### config.mk
export PLATFORM = asap7
export DESIGN_NAME = branch_arbiter
export DESIGN_NICKNAME = d
export VERILOG_FILES = /design/src/rtl/branch_arbiter.sv
export SDC_FILE = /design/constraint.sdc
export NUM_CORES = 1
export LEC_CHECK = 0
export BUFFER_PORTS_ARGS = -buffer_cell BUFx2_ASAP7_75t_R
export CORE_AREA = 1 1 35.5 35.7
export CORNER = BC
export DETAILED_ROUTE_END_ITERATION = 8
export DIE_AREA = 0 0 36.5 36.7
export HOLD_SLACK_MARGIN = 8.0
export PLACE_DENSITY = 0.48
export REMOVE_ABC_BUFFERS = 1
export SYNTH_ARGS = -nofsm -noshare
export SYNTH_HDL_FRONTEND = slang
export SYNTH_SLANG_ARGS = --single-unit
### constraint.sdc
# times in ps, capacitances in fF
create_clock -name clk_i -period 250 [get_ports clk_i]
set_input_delay 12.5 -clock clk_i [delete_from_list [all_inputs] [get_ports clk_i]]
set_output_delay 12.5 -clock clk_i [all_outputs]
set_load 2 [all_outputs]
### src/rtl/branch_arbiter.sv
// rtl/branch_arbiter.sv - two-port round-robin arbiter in front of a shared branch unit
//
// Package branch_arbiter_pkg: operand and result types shared with the branch unit.
//
// Module branch_arbiter: grants one of two branch requesters per cycle to a
// shared combinational branch unit. It registers the result in a single-entry
// response register and stalls after a taken branch until the pipeline flush arrives.
//   clk_i, rst_i                      clock, asynchronous active-high reset
//   reqN_valid_i / reqN_ready_o       per-requester handshake (N = 0, 1)
//   reqN_instr_type_i, reqN_pc_i,
//   reqN_rs1_i, reqN_rs2_i,
//   reqN_imm_i, reqN_tag_i            per-requester branch operands and ROB tag
//   bu_instr_type_o .. bu_imm_o       operands presented to the branch unit
//   bu_taken_i, bu_result_i,
//   bu_link_pc_i                      same-cycle branch unit results
//   resp_valid_o / resp_ready_i       response handshake
//   resp_port_o, resp_tag_o,
//   resp_link_pc_o                    response payload
//   redirect_valid_o, redirect_pc_o   fetch redirect for a taken response
//   flush_i                           pipeline kill from commit

package branch_arbiter_pkg;

    typedef logic [63:0] addrPC_t;
    typedef logic [63:0] bus64_t;

    typedef enum logic [3:0] {
        INSTR_BEQ  = 4'd0,
        INSTR_BNE  = 4'd1,
        INSTR_BLT  = 4'd2,
        INSTR_BGE  = 4'd3,
        INSTR_BLTU = 4'd4,
        INSTR_BGEU = 4'd5,
        INSTR_JAL  = 4'd6,
        INSTR_JALR = 4'd7
    } instr_type_t;

    typedef enum logic {
        NOT_TAKEN = 1'b0,
        TAKEN     = 1'b1
    } branch_decision_t;

endpackage

module branch_arbiter
    import branch_arbiter_pkg::*;
#(
    parameter int TAG_W = 6
) (
    input  logic             clk_i,
    input  logic             rst_i,

    input  logic             req0_valid_i,
    output logic             req0_ready_o,
    input  instr_type_t      req0_instr_type_i,
    input  addrPC_t          req0_pc_i,
    input  bus64_t           req0_rs1_i,
    input  bus64_t           req0_rs2_i,
    input  bus64_t           req0_imm_i,
    input  logic [TAG_W-1:0] req0_tag_i,

    input  logic             req1_valid_i,
    output logic             req1_ready_o,
    input  instr_type_t      req1_instr_type_i,
    input  addrPC_t          req1_pc_i,
    input  bus64_t           req1_rs1_i,
    input  bus64_t           req1_rs2_i,
    input  bus64_t           req1_imm_i,
    input  logic [TAG_W-1:0] req1_tag_i,

    output instr_type_t      bu_instr_type_o,
    output addrPC_t          bu_pc_o,
    output bus64_t           bu_rs1_o,
    output bus64_t           bu_rs2_o,
    output bus64_t           bu_imm_o,

    input  branch_decision_t bu_taken_i,
    input  addrPC_t          bu_result_i,
    input  addrPC_t          bu_link_pc_i,

    output logic             resp_valid_o,
    input  logic             resp_ready_i,
    output logic             resp_port_o,
    output logic [TAG_W-1:0] resp_tag_o,
    output addrPC_t          resp_link_pc_o,

    output logic             redirect_valid_o,
    output addrPC_t          redirect_pc_o,

    input  logic             flush_i
);

    typedef enum logic {
        ST_RUN        = 1'b0,
        ST_WAIT_FLUSH = 1'b1
    } state_t;

    state_t           state_q;
    state_t           state_d;
    logic             rr_q;

    logic             resp_valid_q;
    logic             taken_q;
    logic             resp_port_q;
    logic [TAG_W-1:0] resp_tag_q;
    addrPC_t          resp_link_pc_q;
    addrPC_t          redirect_pc_q;

    logic             drain;
    logic             out_free;
    logic             grant_ok;
    logic             grant0;
    logic             grant1;
    logic             grant_any;
    logic             grant_port;

    // Grant qualification and round-robin selection
    always_comb begin
        drain    = resp_valid_q & resp_ready_i;
        out_free = ~resp_valid_q | drain;
        // A taken response leaving this cycle sends us to WAIT_FLUSH, so nothing
        // may follow it into the register; rst_i keeps ready low while asserted.
        grant_ok = ~rst_i & (state_q == ST_RUN) & ~flush_i & out_free
                 & ~(drain & taken_q);
        grant0   = 1'b0;
        grant1   = 1'b0;
        if (grant_ok) begin
            if (rr_q == 1'b0) begin
                if (req0_valid_i) begin
                    grant0 = 1'b1;
                end else if (req1_valid_i) begin
                    grant1 = 1'b1;
                end
            end else begin
                if (req1_valid_i) begin
                    grant1 = 1'b1;
                end else if (req0_valid_i) begin
                    grant0 = 1'b1;
                end
            end
        end
        grant_any  = grant0 | grant1;
        grant_port = grant1;
    end

    // Branch unit operand mux; data is zeroed when idle so the unit sees no stale operands
    always_comb begin
        bu_instr_type_o = rr_q ? req1_instr_type_i : req0_instr_type_i;
        bu_pc_o         = '0;
        bu_rs1_o        = '0;
        bu_rs2_o        = '0;
        bu_imm_o        = '0;
        if (grant0) begin
            bu_instr_type_o = req0_instr_type_i;
            bu_pc_o         = req0_pc_i;
            bu_rs1_o        = req0_rs1_i;
            bu_rs2_o        = req0_rs2_i;
            bu_imm_o        = req0_imm_i;
        end else if (grant1) begin
            bu_instr_type_o = req1_instr_type_i;
            bu_pc_o         = req1_pc_i;
            bu_rs1_o        = req1_rs1_i;
            bu_rs2_o        = req1_rs2_i;
            bu_imm_o        = req1_imm_i;
        end
    end

    // Next-state logic; flush has priority and always returns to RUN
    always_comb begin
        state_d = state_q;
        if (flush_i) begin
            state_d = ST_RUN;
        end else if ((state_q == ST_RUN) && drain && taken_q) begin
            state_d = ST_WAIT_FLUSH;
        end
    end

    always_ff @(posedge clk_i or posedge rst_i) begin
        if (rst_i) begin
            state_q <= ST_RUN;
            rr_q    <= 1'b0;
        end else begin
            state_q <= state_d;
            if (grant_any) begin
                rr_q <= ~rr_q;
            end
        end
    end

    // Single-entry response register
    always_ff @(posedge clk_i or posedge rst_i) begin
        if (rst_i) begin
            resp_valid_q   <= 1'b0;
            taken_q        <= 1'b0;
            resp_port_q    <= 1'b0;
            resp_tag_q     <= '0;
            resp_link_pc_q <= '0;
            redirect_pc_q  <= '0;
        end else if (flush_i) begin
            resp_valid_q <= 1'b0;
            taken_q      <= 1'b0;
        end else if (grant_any) begin
            resp_valid_q   <= 1'b1;
            taken_q        <= (bu_taken_i == TAKEN);
            resp_port_q    <= grant_port;
            resp_tag_q     <= grant_port ? req1_tag_i : req0_tag_i;
            resp_link_pc_q <= bu_link_pc_i;
            redirect_pc_q  <= bu_result_i;
        end else if (drain) begin
            resp_valid_q <= 1'b0;
            taken_q      <= 1'b0;
        end
    end

    assign req0_ready_o     = grant0;
    assign req1_ready_o     = grant1;
    assign resp_valid_o     = resp_valid_q;
    assign resp_port_o      = resp_port_q;
    assign resp_tag_o       = resp_tag_q;
    assign resp_link_pc_o   = resp_link_pc_q;
    assign redirect_pc_o    = redirect_pc_q;
    assign redirect_valid_o = resp_valid_q & taken_q;

endmodule

### asap7_excerpts/config.mk
# Some lines of asap7/config.mk
# A value set with ?= is a default, which the design's own settings replace.
export DONT_USE_CELLS          = *x1p*_ASAP7* *xp*_ASAP7*
export DONT_USE_CELLS          += SDF* ICG*
export MIN_ROUTING_LAYER       ?= M2
export MIN_CLK_ROUTING_LAYER   ?= M4
export MAX_ROUTING_LAYER       ?= M7
### asap7_excerpts/tech.lef
# Some lines of asap7/lef/asap7_tech_1x_201209.lef
LAYER M1
  TYPE ROUTING ;
  DIRECTION VERTICAL ;
  PITCH 0.036 ;
  WIDTH 0.018 ;
END M1
LAYER M2
  TYPE ROUTING ;
  DIRECTION HORIZONTAL ;
  WIDTH 0.018 ;
  PITCH 0.045 0.036 ;
END M2
LAYER M3
  TYPE ROUTING ;
  DIRECTION VERTICAL ;
  PITCH 0.036 ;
  WIDTH 0.018 ;
END M3
LAYER M4
  TYPE ROUTING ;
  DIRECTION HORIZONTAL ;
  PITCH 0.048 ;
  WIDTH 0.024 ;
END M4
LAYER M5
  TYPE ROUTING ;
  DIRECTION VERTICAL ;
  PITCH 0.048 ;
  WIDTH 0.024 ;
END M5
LAYER M6
  TYPE ROUTING ;
  DIRECTION HORIZONTAL ;
  PITCH 0.064 ;
  WIDTH 0.032 ;
END M6
LAYER M7
  TYPE ROUTING ;
  DIRECTION VERTICAL ;
  PITCH 0.064 ;
  WIDTH 0.032 ;
  TYPE ROUTING ;
  DIRECTION VERTICAL ;
END M7
# Some lines of asap7/lef/asap7sc7p5t_28_R_1x_220121a.lef
SITE asap7sc7p5t
  CLASS CORE ;
  SIZE 0.054 BY 0.270 ;
END asap7sc7p5t
### asap7_excerpts/setRC.tcl
# Some lines of asap7/setRC.tcl
# Resistance in kohm and capacitance in fF, per um of wire. Final timing uses extracted values instead.
set_layer_rc -layer M2 -resistance 4.62311E-02 -capacitance 1.84542E-01
set_layer_rc -layer M3 -resistance 3.63251E-02 -capacitance 1.53955E-01
set_layer_rc -layer M4 -resistance 2.03083E-02 -capacitance 1.89434E-01
set_layer_rc -layer M5 -resistance 1.93005E-02 -capacitance 1.71593E-01
set_layer_rc -layer M6 -resistance 1.18619E-02 -capacitance 1.76146E-01
set_layer_rc -layer M7 -resistance 1.25311E-02 -capacitance 1.47030E-01
set_wire_rc -signal -resistance 3.23151E-02 -capacitance 1.73323E-01
set_wire_rc -clock -resistance 5.13971E-02 -capacitance 1.44549E-01
### asap7_excerpts/cells.lib
/* An excerpt, not the whole library; the values are those that the flow read. Cells: for some kinds
   of gate, the type with the most total area after synthesis (run 1). It also covers part of the
   worst setup path after layout (run 1). Some of that path's arcs have their delay table, with only
   the index points near the path's slews and loads. All files have the units and conditions of the
   first. Everything else is left out. */
/* asap7/lib/NLDM/asap7sc7p5t_INVBUF_RVT_FF_nldm_220122.lib.gz */
library (asap7sc7p5t_INVBUF_RVT_FF_nldm_211120) {
  delay_model : table_lookup;
  capacitive_load_unit (1,ff);
  leakage_power_unit : "1pW";
  time_unit : "1ps";
  voltage_unit : "1V";
  input_threshold_pct_fall : 50;
  input_threshold_pct_rise : 50;
  nom_temperature : 0;
  nom_voltage : 0.77;
  output_threshold_pct_fall : 50;
  output_threshold_pct_rise : 50;
  slew_lower_threshold_pct_fall : 10;
  slew_lower_threshold_pct_rise : 10;
  slew_upper_threshold_pct_fall : 90;
  slew_upper_threshold_pct_rise : 90;
  operating_conditions (PVT_0P77V_0C) {
    process : 1;
    temperature : 0;
    voltage : 0.77;
  }
  lu_table_template (delay_template_7x7_x1) {
    variable_1 : input_net_transition;
    variable_2 : total_output_net_capacitance;
  }
  cell (BUFx12f_ASAP7_75t_R) {
    area : 0.26244;
    pin (Y) {
      direction : output;
      function : "A";
      max_capacitance : 368.64;
      timing () {
        related_pin : "A";
        timing_sense : positive_unate;
        timing_type : combinational;
        cell_rise (delay_template_7x7_x1) {
          index_1 ("10, 20, 40");
          index_2 ("11.52, 23.04, 46.08");
          values ( \
            "15.1454, 18.3575, 24.2125", \
            "17.655, 20.8807, 26.7487", \
            "21.0962, 24.3763, 30.2871" \
          );
        }
      }
    }
    pin (A) {
      direction : input;
      capacitance : 2.60175;
    }
  }
  cell (BUFx2_ASAP7_75t_R) {
    area : 0.0729;
    pin (Y) {
      direction : output;
      function : "A";
      max_capacitance : 92.16;
      timing () {
        related_pin : "A";
        timing_sense : positive_unate;
        timing_type : combinational;
        cell_rise (delay_template_7x7_x1) {
          index_1 ("5, 10");
          index_2 ("1.44, 2.88");
          values ( \
            "12.833, 15.1458", \
            "14.375, 16.6819" \
          );
        }
      }
    }
    pin (A) {
      direction : input;
      capacitance : 0.577042;
    }
  }
}
/* asap7/lib/NLDM/asap7sc7p5t_OA_RVT_FF_nldm_211120.lib.gz */
library (asap7sc7p5t_OA_RVT_FF_nldm_211120) {
  lu_table_template (delay_template_7x7_x1) {
    variable_1 : input_net_transition;
    variable_2 : total_output_net_capacitance;
  }
  cell (OA21x2_ASAP7_75t_R) {
    area : 0.10206;
    leakage_power () {
      value : 118.393;
    }
    pin (Y) {
      direction : output;
      function : "(A1 * B) + (A2 * B)";
      max_capacitance : 92.16;
      timing () {
        related_pin : "A1";
        timing_sense : positive_unate;
        timing_type : combinational;
        cell_rise (delay_template_7x7_x1) {
          index_1 ("10, 20, 40");
          index_2 ("1.44, 2.88");
          values ( \
            "17.2546, 19.8084", \
            "20.0816, 22.6091", \
            "24.225, 26.8158" \
          );
        }
      }
    }
    pin (A1) {
      direction : input;
      capacitance : 0.618357;
    }
    pin (A2) {
      direction : input;
      capacitance : 0.64849;
    }
    pin (B) {
      direction : input;
      capacitance : 0.636321;
    }
  }
}
/* asap7/lib/NLDM/asap7sc7p5t_SIMPLE_RVT_FF_nldm_211120.lib.gz */
library (asap7sc7p5t_SIMPLE_RVT_FF_nldm_250407) {
  lu_table_template (delay_template_7x7) {
    variable_1 : input_net_transition;
    variable_2 : total_output_net_capacitance;
  }
  cell (AND3x1_ASAP7_75t_R) {
    area : 0.08748;
    cell_leakage_power : 64.4823;
    leakage_power () {
      value : 64.4823;
    }
    pin (Y) {
      direction : output;
      function : "(A * B * C)";
      max_capacitance : 46.08;
      timing () {
        related_pin : "C";
        timing_sense : positive_unate;
        timing_type : combinational;
        cell_rise (delay_template_7x7) {
          index_1 ("10, 20, 40");
          index_2 ("0.72, 1.44, 2.88");
          values ( \
            "17.804, 20.4043, 24.8589", \
            "19.0026, 21.6116, 26.0782", \
            "20.7297, 23.4116, 27.9541" \
          );
        }
      }
    }
    pin (A) {
      direction : input;
      capacitance : 0.653322;
    }
    pin (B) {
      direction : input;
      capacitance : 0.612447;
    }
    pin (C) {
      direction : input;
      capacitance : 0.645417;
    }
  }
  cell (NAND2x2_ASAP7_75t_R) {
    area : 0.1458;
    pin (Y) {
      direction : output;
      function : "(!A) + (!B)";
      max_capacitance : 92.16;
      timing () {
        related_pin : "A";
        timing_sense : negative_unate;
        timing_type : combinational;
        cell_rise (delay_template_7x7) {
          index_1 ("20, 40");
          index_2 ("2.88, 5.76");
          values ( \
            "14.6549, 18.7669", \
            "19.5022, 24.8643" \
          );
        }
      }
    }
    pin (A) {
      direction : input;
      capacitance : 2.09909;
    }
    pin (B) {
      direction : input;
      capacitance : 2.22176;
    }
  }
}
/* asap7/lib/NLDM/asap7sc7p5t_SEQ_RVT_FF_nldm_220123.lib */
library (asap7sc7p5t_SEQ_RVT_FF_nldm_220123) {
  lu_table_template (delay_template_7x7) {
    variable_1 : input_net_transition;
    variable_2 : total_output_net_capacitance;
  }
  cell (DFFASRHQNx1_ASAP7_75t_R) {
    area : 0.37908;
    leakage_power () {
      value : 190.671;
    }
    pin (QN) {
      direction : output;
      function : "IQN";
      max_capacitance : 46.08;
      timing () {
        related_pin : "CLK";
        timing_sense : non_unate;
        timing_type : rising_edge;
        cell_fall (delay_template_7x7) {
          index_1 ("10, 20, 40");
          index_2 ("2.88, 5.76, 11.52");
          values ( \
            "48.2945, 57.9249, 73.4601", \
            "51.0991, 60.73, 76.2625", \
            "55.2367, 64.8754, 80.4174" \
          );
        }
      }
    }
    pin (CLK) {
      direction : input;
      capacitance : 0.503152;
    }
    pin (D) {
      direction : input;
      capacitance : 0.623429;
    }
    pin (RESETN) {
      direction : input;
      capacitance : 0.802909;
    }
    pin (SETN) {
      direction : input;
      capacitance : 1.16446;
    }
    ff (IQN,IQNN) {
      clear : "!SETN";
      clocked_on : "CLK";
      next_state : "!D";
      preset : "!RESETN";
    }
  }
}
The excerpt's cells in the synthesized netlist (run 1):

Cells by type
* DFFASRHQNx1: count 139, total area 52.692 um^2
* AND3x1: count 520, total area 45.490 um^2
* OA21x2: count 384, total area 39.191 um^2
* BUFx2: count 131, total area 9.550 um^2
* BUFx12f: count 1, total area 0.262 um^2
* NAND2x2: count 1, total area 0.146 um^2
* types not in the excerpt (21): count 384, total area 30.880 um^2
* total: count 1560, total area 178.211 um^2

Slew, load and delay along the final worst setup path (run 1):

Extracted parasitics: loads include the wires, and delays are computed at the effective capacitance, not at the whole load.

* path kind: reg-to-output
* launch clock arrival: 57.5 ps

Arcs
* DFFASRHQNx1: timing arc CLK->QN, edge in and out rise->fall, wire delay to the input 0.0 ps, input slew 11.8 ps, fanout 2, load capacitance 3.07 fF, arc delay 49.3 ps, arrival at the output 106.8 ps
* NAND2x2: timing arc A->Y, edge in and out fall->rise, wire delay to the input 0.3 ps, input slew 28.3 ps, fanout 3, load capacitance 4.74 fF, arc delay 19.5 ps, arrival at the output 126.6 ps
* BUFx4f: timing arc A->Y, edge in and out rise->rise, wire delay to the input 0.5 ps, input slew 23.6 ps, fanout 2, load capacitance 4.28 fF, arc delay 17.8 ps, arrival at the output 144.9 ps
* BUFx12f: timing arc A->Y, edge in and out rise->rise, wire delay to the input 1.1 ps, input slew 11.2 ps, fanout 13, load capacitance 29.11 fF, arc delay 18.2 ps, arrival at the output 164.2 ps
* BUFx12f: timing arc A->Y, edge in and out rise->rise, wire delay to the input 4.6 ps, input slew 25.9 ps, fanout 28, load capacitance 24.45 fF, arc delay 18.1 ps, arrival at the output 186.9 ps
* AND3x1: timing arc C->Y, edge in and out rise->rise, wire delay to the input 10.7 ps, input slew 38.1 ps, fanout 1, load capacitance 1.46 fF, arc delay 23.2 ps, arrival at the output 220.8 ps
* OA21x2: timing arc A1->Y, edge in and out rise->rise, wire delay to the input 0.2 ps, input slew 17.2 ps, fanout 1, load capacitance 0.68 fF, arc delay 17.9 ps, arrival at the output 239.0 ps
* BUFx2: timing arc A->Y, edge in and out rise->rise, wire delay to the input 0.1 ps, input slew 6.6 ps, fanout 1, load capacitance 2.13 fF, arc delay 14.3 ps, arrival at the output 253.4 ps

* arrival time: 253.6 ps
* data required time: 237.5 ps
* slack: -16.1 ps

==> flow_summary.yaml, run 1 <==
power_and_ir_drop:
  total_power_mw: 5.10
  clockPowerShare_pct: 23.6
  p_switching_mw: 1.80
  p_seq_share_pct: 20.9
  power.density_mw_per_mm2: 15300
  swShare_pct: 35.4
  ir_drop_uv: 6480
  power.internal_mw: 3.30
  combPwrFrac_pct: 55.6
  p_leak_nw: 229
global_route:
  track_usage_pct: 11.7
  grt_max_degree: 120
  grt_pass1_vias: 21700
  grt_pass1_wl_um: 17600
  overflow: 0
routing:
  first_iter_violations: 401
  wire_per_inst_um: 3.84
  detail-route-antenna-nets: 0
  drcViolationCount: 0
  drt_wl_total_um: 14100
  vias: 24500
  drt_pre_antenna_iters: 6
  viasPerCell: 6.70
worst_setup_path:
  crit_slowest_cell: "DFFASRHQNx1"
  r2r_cells: 8
  path_max_fanout: 28
  startpoint_type: "flop"
  regToRegSetupSlack_ps: 10
  r2r-end: "resp_link_pc_o[7]$_DFFE_PP0P_"
  endpoint_kind: "primary output"
  cp.arrival_ps: 254
  critPathMaxStageDelay_ps: 49
  cp_top_family: "buffers and inverters"
  critical_path_class: "reg -> out"
  cp_num_buf_inv: 4
  timing.rr.start: "taken_q$_DFFE_PP0P_"
  cpMostUsedCell: "BUFx12f"
  required_ps: 238
  worstPathCellList: "NAND2x2 > BUFx4f > BUFx12f > BUFx12f > AND3x1 > OA21x2 > BUFx2"
clock_tree:
  cts_sinks: 139
  numCtsBuffers: 17
  path_clk_slew_ps: 12
  clock_latency_ps: 68
  clk_path_buf_depth: 2
  cts_tree: "done"
  cts_root_buf: "BUFx8"
  h-tree-depth: 4
worst_hold_path:
  hp-class: "in -> reg"
  min_from: "bu_link_pc_i[31]"
  min_path_cells: 7
  min_to: "resp_link_pc_o[31]$_DFFE_PP0P_"
timing:
  finalCriticalPeriod_ps: 266
  holdWs_ps: 10.5
  fmax_ghz: 3.76
  setup_tns_ps: -1304
  rsz0062_at_grt: "yes"
  maxSlewViolCount: 0
  maxSlewHeadroom_pct: 8.53
  period_share_pct: 106
  setup_slack_ps: -16.1
  hold_viol_final: 0
  worst_pin_slew_ps: 293
  setup_viol: 245
  fin_worst_skew_ps: 15.4
status:
  violations: "negative setup slack"
  status: "finished with violations"
final_layout:
  n_antenna_cell: 0
  multi_input_area_sq_um: 105
  utilization_pct: 28.0
  seqCellArea_sq_um: 52.7
  nNetsFinal: 3993
  drive_above_1_share_pct: 71.3
  final_cells: 3660
  fillers: 5643
  syn2layout_area_growth_pct: 87.3
  final_area_sq_um: 334
placement:
  dp.cells: 2970
  dpl-instance-area_sq_um: 264
  pre_cts_ws_ps: 24.8
  dpl.hpwl_um: 11200
  portBuffers: 1065
  routabilityCongestion: 0.692
die:
  dieArea_sq_mm: 0.00134
  start_util_pct: 15.0
  rows: 128
  core_area_sq_mm: 0.00119
  die_height_um: 36.7
  io_pins: 1066
  die_w_um: 36.5
yosys:
  syn_area_sq_um: 178
  synth_seq_area_share_pct: 29.6
  yosysWarnings: 1
  syn_inst: 1560
  ys_ff_latch: 139
  avgSynthCellArea_sq_um: 0.114
  synthDistinctLibCells: 27
flow_run:
  cap_violations: 0
[metal layers]
| layer | wire length, um | GRT usage, % |
|---|---|---|
| M7 | 21 | 0.153 |
| M6 | 5 | 0.00917 |
| M5 | 1130 | 5.42 |
| M4 | 2390 | 9.66 |
| M3 | 6320 | 22.8 |
| M2 | 4210 | 19.9 |
[flip-flops by register name (all words and copies together) (netlist names)]
register	cells
redirect_pc_o	64
resp_link_pc_o	64
resp_tag_o	6
resp_port_o	1
resp_valid_o	1
rr_q	1
state_q	1
taken_q	1
[worst max path at each step]
stage	from	end	depth (start not counted)	slack (ps)
3_3_place_gp	taken_q$_DFFE_PP0P_	resp_link_pc_o[2]$_DFFE_PP0P_	5	29
5_1_grt	rr_q$_DFFE_PP0P_	bu_imm_o[40]	7	-25
4_1_cts	rr_q$_DFFE_PP0P_	bu_rs2_o[4]	6	-15
2_1_floorplan	rr_q$_DFFE_PP0P_	bu_imm_o[0]	4	-851
6_report	rr_q$_DFFE_PP0P_	bu_imm_o[40]	7	-16
3_5_place_dp	resp_valid_o$_DFFE_PP0P_	bu_rs2_o[48]	6	25
[cells in the mapped netlist]
cell type,n,area (sq um)
XNOR2x2,1,0.160
AO21x1,7,0.612
AOI22x1,6,0.875
NAND2x1,3,0.262
NOR2x2,1,0.146
AO211x2,4,0.933
DFFASRHQNx1,139,52.7
NOR3x1,1,0.160
BUFx2,131,9.55
OA211x2,9,1.05
NAND2x2,1,0.146
BUFx3,20,1.75
AND2x2,9,0.787
TIEHIx1,1,0.0437
AOI21x1,2,0.233
BUFx6f,15,2.19
NOR2x1,5,0.437
OR4x1,1,0.102
OR3x1,7,0.612
OR2x2,129,11.3
OA21x2,384,39.2
INVx1,142,6.21
OA31x2,4,0.875
BUFx12f,1,0.262
AND3x1,520,45.5
BUFx4f,11,1.28
OAI22x1,6,0.875
[worst reg2reg max path, stage by stage, from the launching register on]
cell,delay [ps]
DFFASRHQNx1,46
AOI21x1,19
BUFx3,21
OR4x2,41
BUFx3,35
OR2x2,37
BUFx2,15
OA21x2,12
BUFx2,14
[layout make-up]
| class | count | share of cell area [%] |
|---|---|---|
| repair buffers | 1787 | 43.7 |
| multi-input cells | 1100 | 31.5 |
| flip-flops and latches | 139 | 15.8 |
| well taps | 321 | 2.80 |
| inverters | 142 | 1.89 |
| clock buffers | 21 | 1.83 |
| tie cells | 139 | 1.82 |
| clock inverters | 11 | 0.651 |
[power groups by stage]
| stage | Sequential, mW | Clock, mW | Combinational (mW) |
|---|---|---|---|
| finish | 1.06 | 1.20 | 2.84 |
| global route | 1.07 | 1.25 | 2.93 |
| CTS | 1.06 | 1.22 | 2.65 |
| detailed placement | 1.08 | 0 | 2.19 |
| global placement | 1.08 | 0 | 2.20 |
| floorplan | 1.09 | 0 | 1.57 |
[cells in the final DEF (no fill, tap or decap), types with 2 or more instances in the layout]
cell	instances
INVx3	3
AO21x1	7
BUFx16f	18
AND3x1	506
DFFASRHQNx1	139
BUFx6f	68
BUFx3	61
BUFx4	3
OAI22x1	6
OA21x2	384
BUFx12f	46
NAND2x1	2
AOI22x1	6
BUFx5	2
BUFx4f	5
NAND2x2	2
OR2x2	129
OA211x2	9
TIEHIx1	139
NOR2x1	5
AND2x2	9
INVx1	139
BUFx2	1599
BUFx8	4
AOI21x1	2
INVx5	4
CKINVDCx5p33	4
OA31x2	4
OR3x1	7
AND3x4	6
BUFx12	2
AND3x2	8
AO211x2	4
[cells by family after synthesis]
kind of cell              count (synthesis)  share of synthesized area [%]
AOI/OAI and AO/OA                       422                           25.1
xor gates and xnor gates                  1                         0.0900
buffers and inverters                   320                           11.9
DFF                                     139                           29.6
other                                     1                         0.0245
and+or+nand+nor                         677                           33.3
[what timing repair did]
item	CTS	global route
setup buffers	8	15
hold endpoints to repair	180	27
pin swaps	7	5
gates cloned	7	23
hold buffers	561	44
resized for setup	107	184
endpoints found under the setup margin	259	259
(Power assumes the default switching activity.)
==> run 2: changes to the inputs <==
--- a/config.mk
+++ b/config.mk
@@ -13,6 +13,7 @@
 export HOLD_SLACK_MARGIN = 8.0
 export PLACE_DENSITY = 0.48
 export REMOVE_ABC_BUFFERS = 1
+export SKIP_CTS_REPAIR_TIMING = 1
 export SYNTH_ARGS = -nofsm -noshare
 export SYNTH_HDL_FRONTEND = slang
 export SYNTH_SLANG_ARGS = --single-unit
==> flow_summary.yaml, run 2 (synthesized netlist as in run 1, its figures left out) <==
clock_tree:
  clock_latency_ps: 68
  cts_root_buf: "BUFx8"
  numCtsBuffers: 17
  path_clk_slew_ps: 12
  cts_sinks: 139
  clk_path_buf_depth: 2
  h-tree-depth: 4
  cts_tree: "done"
worst_setup_path:
  timing.rr.start: "taken_q$_DFFE_PP0P_"
  worstPathCellList: "AOI21x1 > NOR3x2 > BUFx12f > BUFx3 > BUFx6f > OA21x2 > BUFx2"
  regToRegSetupSlack_ps: 18
  cp_top_family: "buffers and inverters"
  cp.depth: 7
  crit_slowest_cell: "DFFASRHQNx1"
  endpoint_kind: "primary output"
  critical_path_class: "reg -> out"
  path_max_fanout: 12
  cp.arrival_ps: 259
  r2r-end: "resp_link_pc_o[63]$_DFFE_PP0P_"
  r2r_cells: 7
  startpoint_type: "flop"
  critPathMaxStageDelay_ps: 51
  required_ps: 238
  cp_num_buf_inv: 4
global_route:
  track_usage_pct: 11.2
  grt_pass1_vias: 18700
  top_usage_layer: "M3"
  grt_max_degree: 120
  m3_usage_pct: 21.3
  grt_util_m4_pct: 9.42
  grtUsagem2_pct: 19.2
  grt_pass1_wl_um: 16500
  overflow: 0
timing:
  period_share_pct: 108
  maxSlewHeadroom_pct: 17.2
  maxSlewViolCount: 0
  worst_pin_slew_ps: 265
  fin_worst_skew_ps: 16.2
  hold_viol_final: 0
  setup_slack_ps: -21.2
  setup_viol: 260
  finalCriticalPeriod_ps: 271
  fmax_ghz: 3.69
  rsz0062_at_grt: "yes"
die:
  dieArea_sq_mm: 0.00134
  start_util_pct: 15.0
  io_pins: 1066
  rows: 128
  die_w_um: 36.5
  die_height_um: 36.7
  core_area_sq_mm: 0.00119
worst_hold_path:
  hp-class: "in -> reg"
  min_from: "bu_result_i[11]"
  min_path_cells: 7
  min_to: "redirect_pc_o[11]$_DFFE_PP0P_"
routing:
  first_iter_violations: 459
  viasPerCell: 6.75
  drt_wl_total_um: 13900
  drt_pre_antenna_iters: 4
  wire_per_inst_um: 3.85
  detail-route-antenna-nets: 0
  drcViolationCount: 0
  vias: 24400
final_layout:
  syn2layout_area_growth_pct: 84.1
  layout_commonest_cell: "BUFx2"
  final_cell_mix: "BUFx2 (1560), AND3x1 (512), OA21x2 (384)"
  final_cells: 3624
  drive_above_1_share_pct: 70.8
  nNetsFinal: 3957
  n_antenna_cell: 0
placement:
  pre_cts_ws_ps: 24.8
  routabilityCongestion: 0.692
  dp.cells: 2970
  dpl.hpwl_um: 11200
  portBuffers: 1065
status:
  violations: "negative setup slack"
  status: "finished with violations"
power_and_ir_drop:
  p_leak_nw: 223
  ir_drop_uv: 6540
  power.density_mw_per_mm2: 15300
flow_run:
  cap_violations: 0
## run 2: cell count changes in the layout (fill, tap and decap cells not counted), moves of 2 or more
cell	delta
BUFx2	-39
BUFx3	+28
BUFx6f	-17
BUFx12f	-11
AND3x1	+6
AND3x2	-5
BUFx4f	+4
INVx1	+2
## run 2: worst register-to-register path, stage by stage (launching register included)
cell         delay [ps]
DFFASRHQNx1          51
AOI21x1              24
OR4x2                48
BUFx3                35
OR2x2                36
BUFx2                13
OA21x2               12
BUFx2                14
## run 2: routing by layer
| layer | share of wire (%) | wire [um] | up-vias |
|---|---|---|---|
| M1 | - | - | 8671 |
| M2 | 30 | 4230 | 12900 |
| M3 | 46 | 6370 | 2208 |
| M4 | 16 | 2270 | 639 |
| M5 | 7.5 | 1050 | 18 |
| M6 | 0.029 | 4 | 6 |
| M7 | 0.16 | 23 | - |
## run 2: layout make-up
| cell class | instances | area, sq um |
|---|---|---|
| multi-input cells | 1100 | 105 |
| inverters | 142 | 6.24 |
| tie cells | 139 | 6.08 |
| clock buffers | 21 | 6.12 |
| well taps | 321 | 9.36 |
| flip-flops and latches | 139 | 52.7 |
| clock inverters | 11 | 2.17 |
| fillers | 5689 | 863 |
| repair buffers | 1751 | 140 |
## run 2: power by group
part	internal [mW]	total, mW	leakage, nW	switching (mW)
sequential	1.01	1.07	17.0	0.0598
clock	0.753	1.20	7.03	0.452
combinational	1.48	2.75	199	1.28
total	3.24	5.02	223	1.79
## run 2: worst max-delay path by stage
stage,start,end,slack (ps)
2_1_floorplan,rr_q$_DFFE_PP0P_,bu_imm_o[0],-851
3_3_place_gp,taken_q$_DFFE_PP0P_,resp_link_pc_o[2]$_DFFE_PP0P_,29
3_5_place_dp,resp_valid_o$_DFFE_PP0P_,bu_rs2_o[48],25
4_1_cts,resp_valid_o$_DFFE_PP0P_,bu_rs2_o[48],-41
5_1_grt,resp_valid_o$_DFFE_PP0P_,bu_imm_o[31],-32
6_report,resp_valid_o$_DFFE_PP0P_,bu_pc_o[53],-21
## run 2: per-stage QoR
step	util (%)	hold WS [ps]	power [mW]	setup TNS, ps	cell area (sq um)
after global placement	22.1	24.2	3.28	0	264
after CTS	22.8	-41.7	4.49	-8133	272
final	27.6	9.09	5.02	-3319	328
after floorplan	-	6.53	2.66	-248797	169
after global routing	27.6	7.76	5.17	-6591	328
after detailed placement	22.1	25.5	3.28	0	264
==> run 3: changes to the inputs <==
--- a/config.mk
+++ b/config.mk
@@ -6,10 +6,12 @@
 export NUM_CORES = 1
 export LEC_CHECK = 0
 export BUFFER_PORTS_ARGS = -buffer_cell BUFx2_ASAP7_75t_R
+export CAP_MARGIN = 20
 export CORE_AREA = 1 1 35.5 35.7
 export CORNER = BC
 export DETAILED_ROUTE_END_ITERATION = 8
 export DIE_AREA = 0 0 36.5 36.7
+export GPL_TIMING_DRIVEN = 0
 export HOLD_SLACK_MARGIN = 8.0
 export PLACE_DENSITY = 0.48
 export REMOVE_ABC_BUFFERS = 1
==> constraint.sdc (replaced) <==
# times in ps, capacitances in fF
create_clock -name clk_i -period 240 [get_ports clk_i]
set_input_delay 12 -clock clk_i [delete_from_list [all_inputs] [get_ports clk_i]]
set_output_delay 12 -clock clk_i [all_outputs]
set_load 2 [all_outputs]
==> flow_summary.yaml, run 3 (synthesized netlist as in run 1, its figures left out) <==
final_layout:
  final_area_sq_um: 328
  syn2layout_area_growth_pct: 84.2
  nNetsFinal: 3935
  final_cell_mix: "BUFx2 (1565), AND3x1 (510), OA21x2 (384)"
  n_antenna_cell: 0
  drive_above_1_share_pct: 70.5
  final_cells: 3601
  layout_commonest_cell: "BUFx2"
  fillers: 5553
timing:
  rsz0062_at_grt: "yes"
  maxSlewHeadroom_pct: 28.1
  setup_viol: 375
  maxSlewViolCount: 0
  hold_viol_final: 0
  period_share_pct: 136
  worst_pin_slew_ps: 230
  setup_tns_ps: -22615
  setup_slack_ps: -86.8
  fmax_ghz: 3.06
  finalCriticalPeriod_ps: 327
  fin_worst_skew_ps: 11.9
die:
  core_area_sq_mm: 0.00119
  rows: 128
  dieArea_sq_mm: 0.00134
  io_pins: 1066
  die_height_um: 36.7
  die_w_um: 36.5
  start_util_pct: 15.0
routing:
  vias: 24100
  drcViolationCount: 0
  drt_wl_total_um: 13800
  drt_pre_antenna_iters: 5
  viasPerCell: 6.68
  first_iter_violations: 486
  wire_per_inst_um: 3.83
  detail-route-antenna-nets: 0
worst_setup_path:
  r2r-end: "redirect_pc_o[7]$_DFFE_PP0P_"
  cp.arrival_ps: 315
  path_max_fanout: 38
  timing.rr.start: "taken_q$_DFFE_PP0P_"
  required_ps: 228
  regToRegSetupSlack_ps: -71
  r2r_cells: 7
  critical_path_class: "reg -> out"
  endpoint_kind: "primary output"
  startpoint_type: "flop"
placement:
  routabilityCongestion: 0.633
  dpl-instance-area_sq_um: 267
  dpl.hpwl_um: 10900
  dp.cells: 2938
  pre_cts_ws_ps: -164
  portBuffers: 1065
clock_tree:
  clock_latency_ps: 68
  clk_path_buf_depth: 2
  cts_root_buf: "BUFx8"
  cts_sinks: 139
  path_clk_slew_ps: 11
  cts_tree: "done"
  h-tree-depth: 4
  numCtsBuffers: 17
global_route:
  track_usage_pct: 10.8
  grt_pass1_wl_um: 16100
  grt_pass1_vias: 18300
  grt_max_degree: 114
  overflow: 0
power_and_ir_drop:
  power.density_mw_per_mm2: 15800
  p_leak_nw: 219
  ir_drop_uv: 7960
flow_run:
  cap_violations: 0
worst_hold_path:
  min_from: "bu_result_i[19]"
  min_to: "redirect_pc_o[19]$_DFFE_PP0P_"
  hp-class: "in -> reg"
  min_path_cells: 6
status:
  violations: "negative setup slack"
  status: "finished with violations"
==> run 3: worst max-delay path by stage <==
stage	from	endpoint	cells after the start
3_3_place_gp	req0_valid_i	bu_imm_o[6]	6
2_1_floorplan	rr_q$_DFFE_PP0P_	bu_imm_o[0]	4
5_1_grt	rr_q$_DFFE_PP0P_	bu_rs2_o[33]	10
4_1_cts	resp_valid_o$_DFFE_PP0P_	bu_rs2_o[4]	8
3_5_place_dp	req0_valid_i	bu_rs2_o[4]	11
6_report	rr_q$_DFFE_PP0P_	bu_imm_o[20]	9
==> run 3: area by class of cell <==
type | count | area (sq um) | share of cell area [%]
multi-input combinational | 1103 | 106 | 32.2
tie | 139 | 6.08 | 1.85
tap | 321 | 9.36 | 2.85
clock buffer | 21 | 6.12 | 1.87
clock inverter | 10 | 1.17 | 0.355
timing repair buffer | 1726 | 141 | 42.9
inverter | 142 | 6.27 | 1.91
sequential | 139 | 52.7 | 16.1
==> run 3: metrics by stage <==
step	utilization, %	total power [mW]	hold slack (ps)
3_3_place_gp	21.5	3.72	23.1
3_5_place_dp	22.4	3.47	22.6
4_1_cts	23.0	4.71	-52.6
2_1_floorplan	-	2.77	6.03
5_1_grt	27.6	5.34	7.08
6_report	27.6	5.18	10.7
==> run 3: critical path, cell delays in order (launching register included) <==
cell	delay, ps
DFFASRHQNx1	59
NAND2x2	19
BUFx16f	20
BUFx16f	15
BUFx16f	14
BUFx16f	15
BUFx12f	22
AND3x1	24
OA21x2	19
BUFx2	15
==> run 3: per-layer routing <==
layer  vias up  GRT usage, %  wire, um
M3        2217          19.4      6030
M7           -             0         5
M6           2             0         3
M1        8630             -         -
M5          10          6.75      1350
M2       12500          18.6      4160
M4         676          9.30      2240
==> run 3: power breakdown <==
group	total (mW)	switching, mW	internal (mW)
clock network	1.22	0.451	0.764
registers	1.12	0.0675	1.05
logic	2.85	1.31	1.53
total	5.18	1.83	3.35
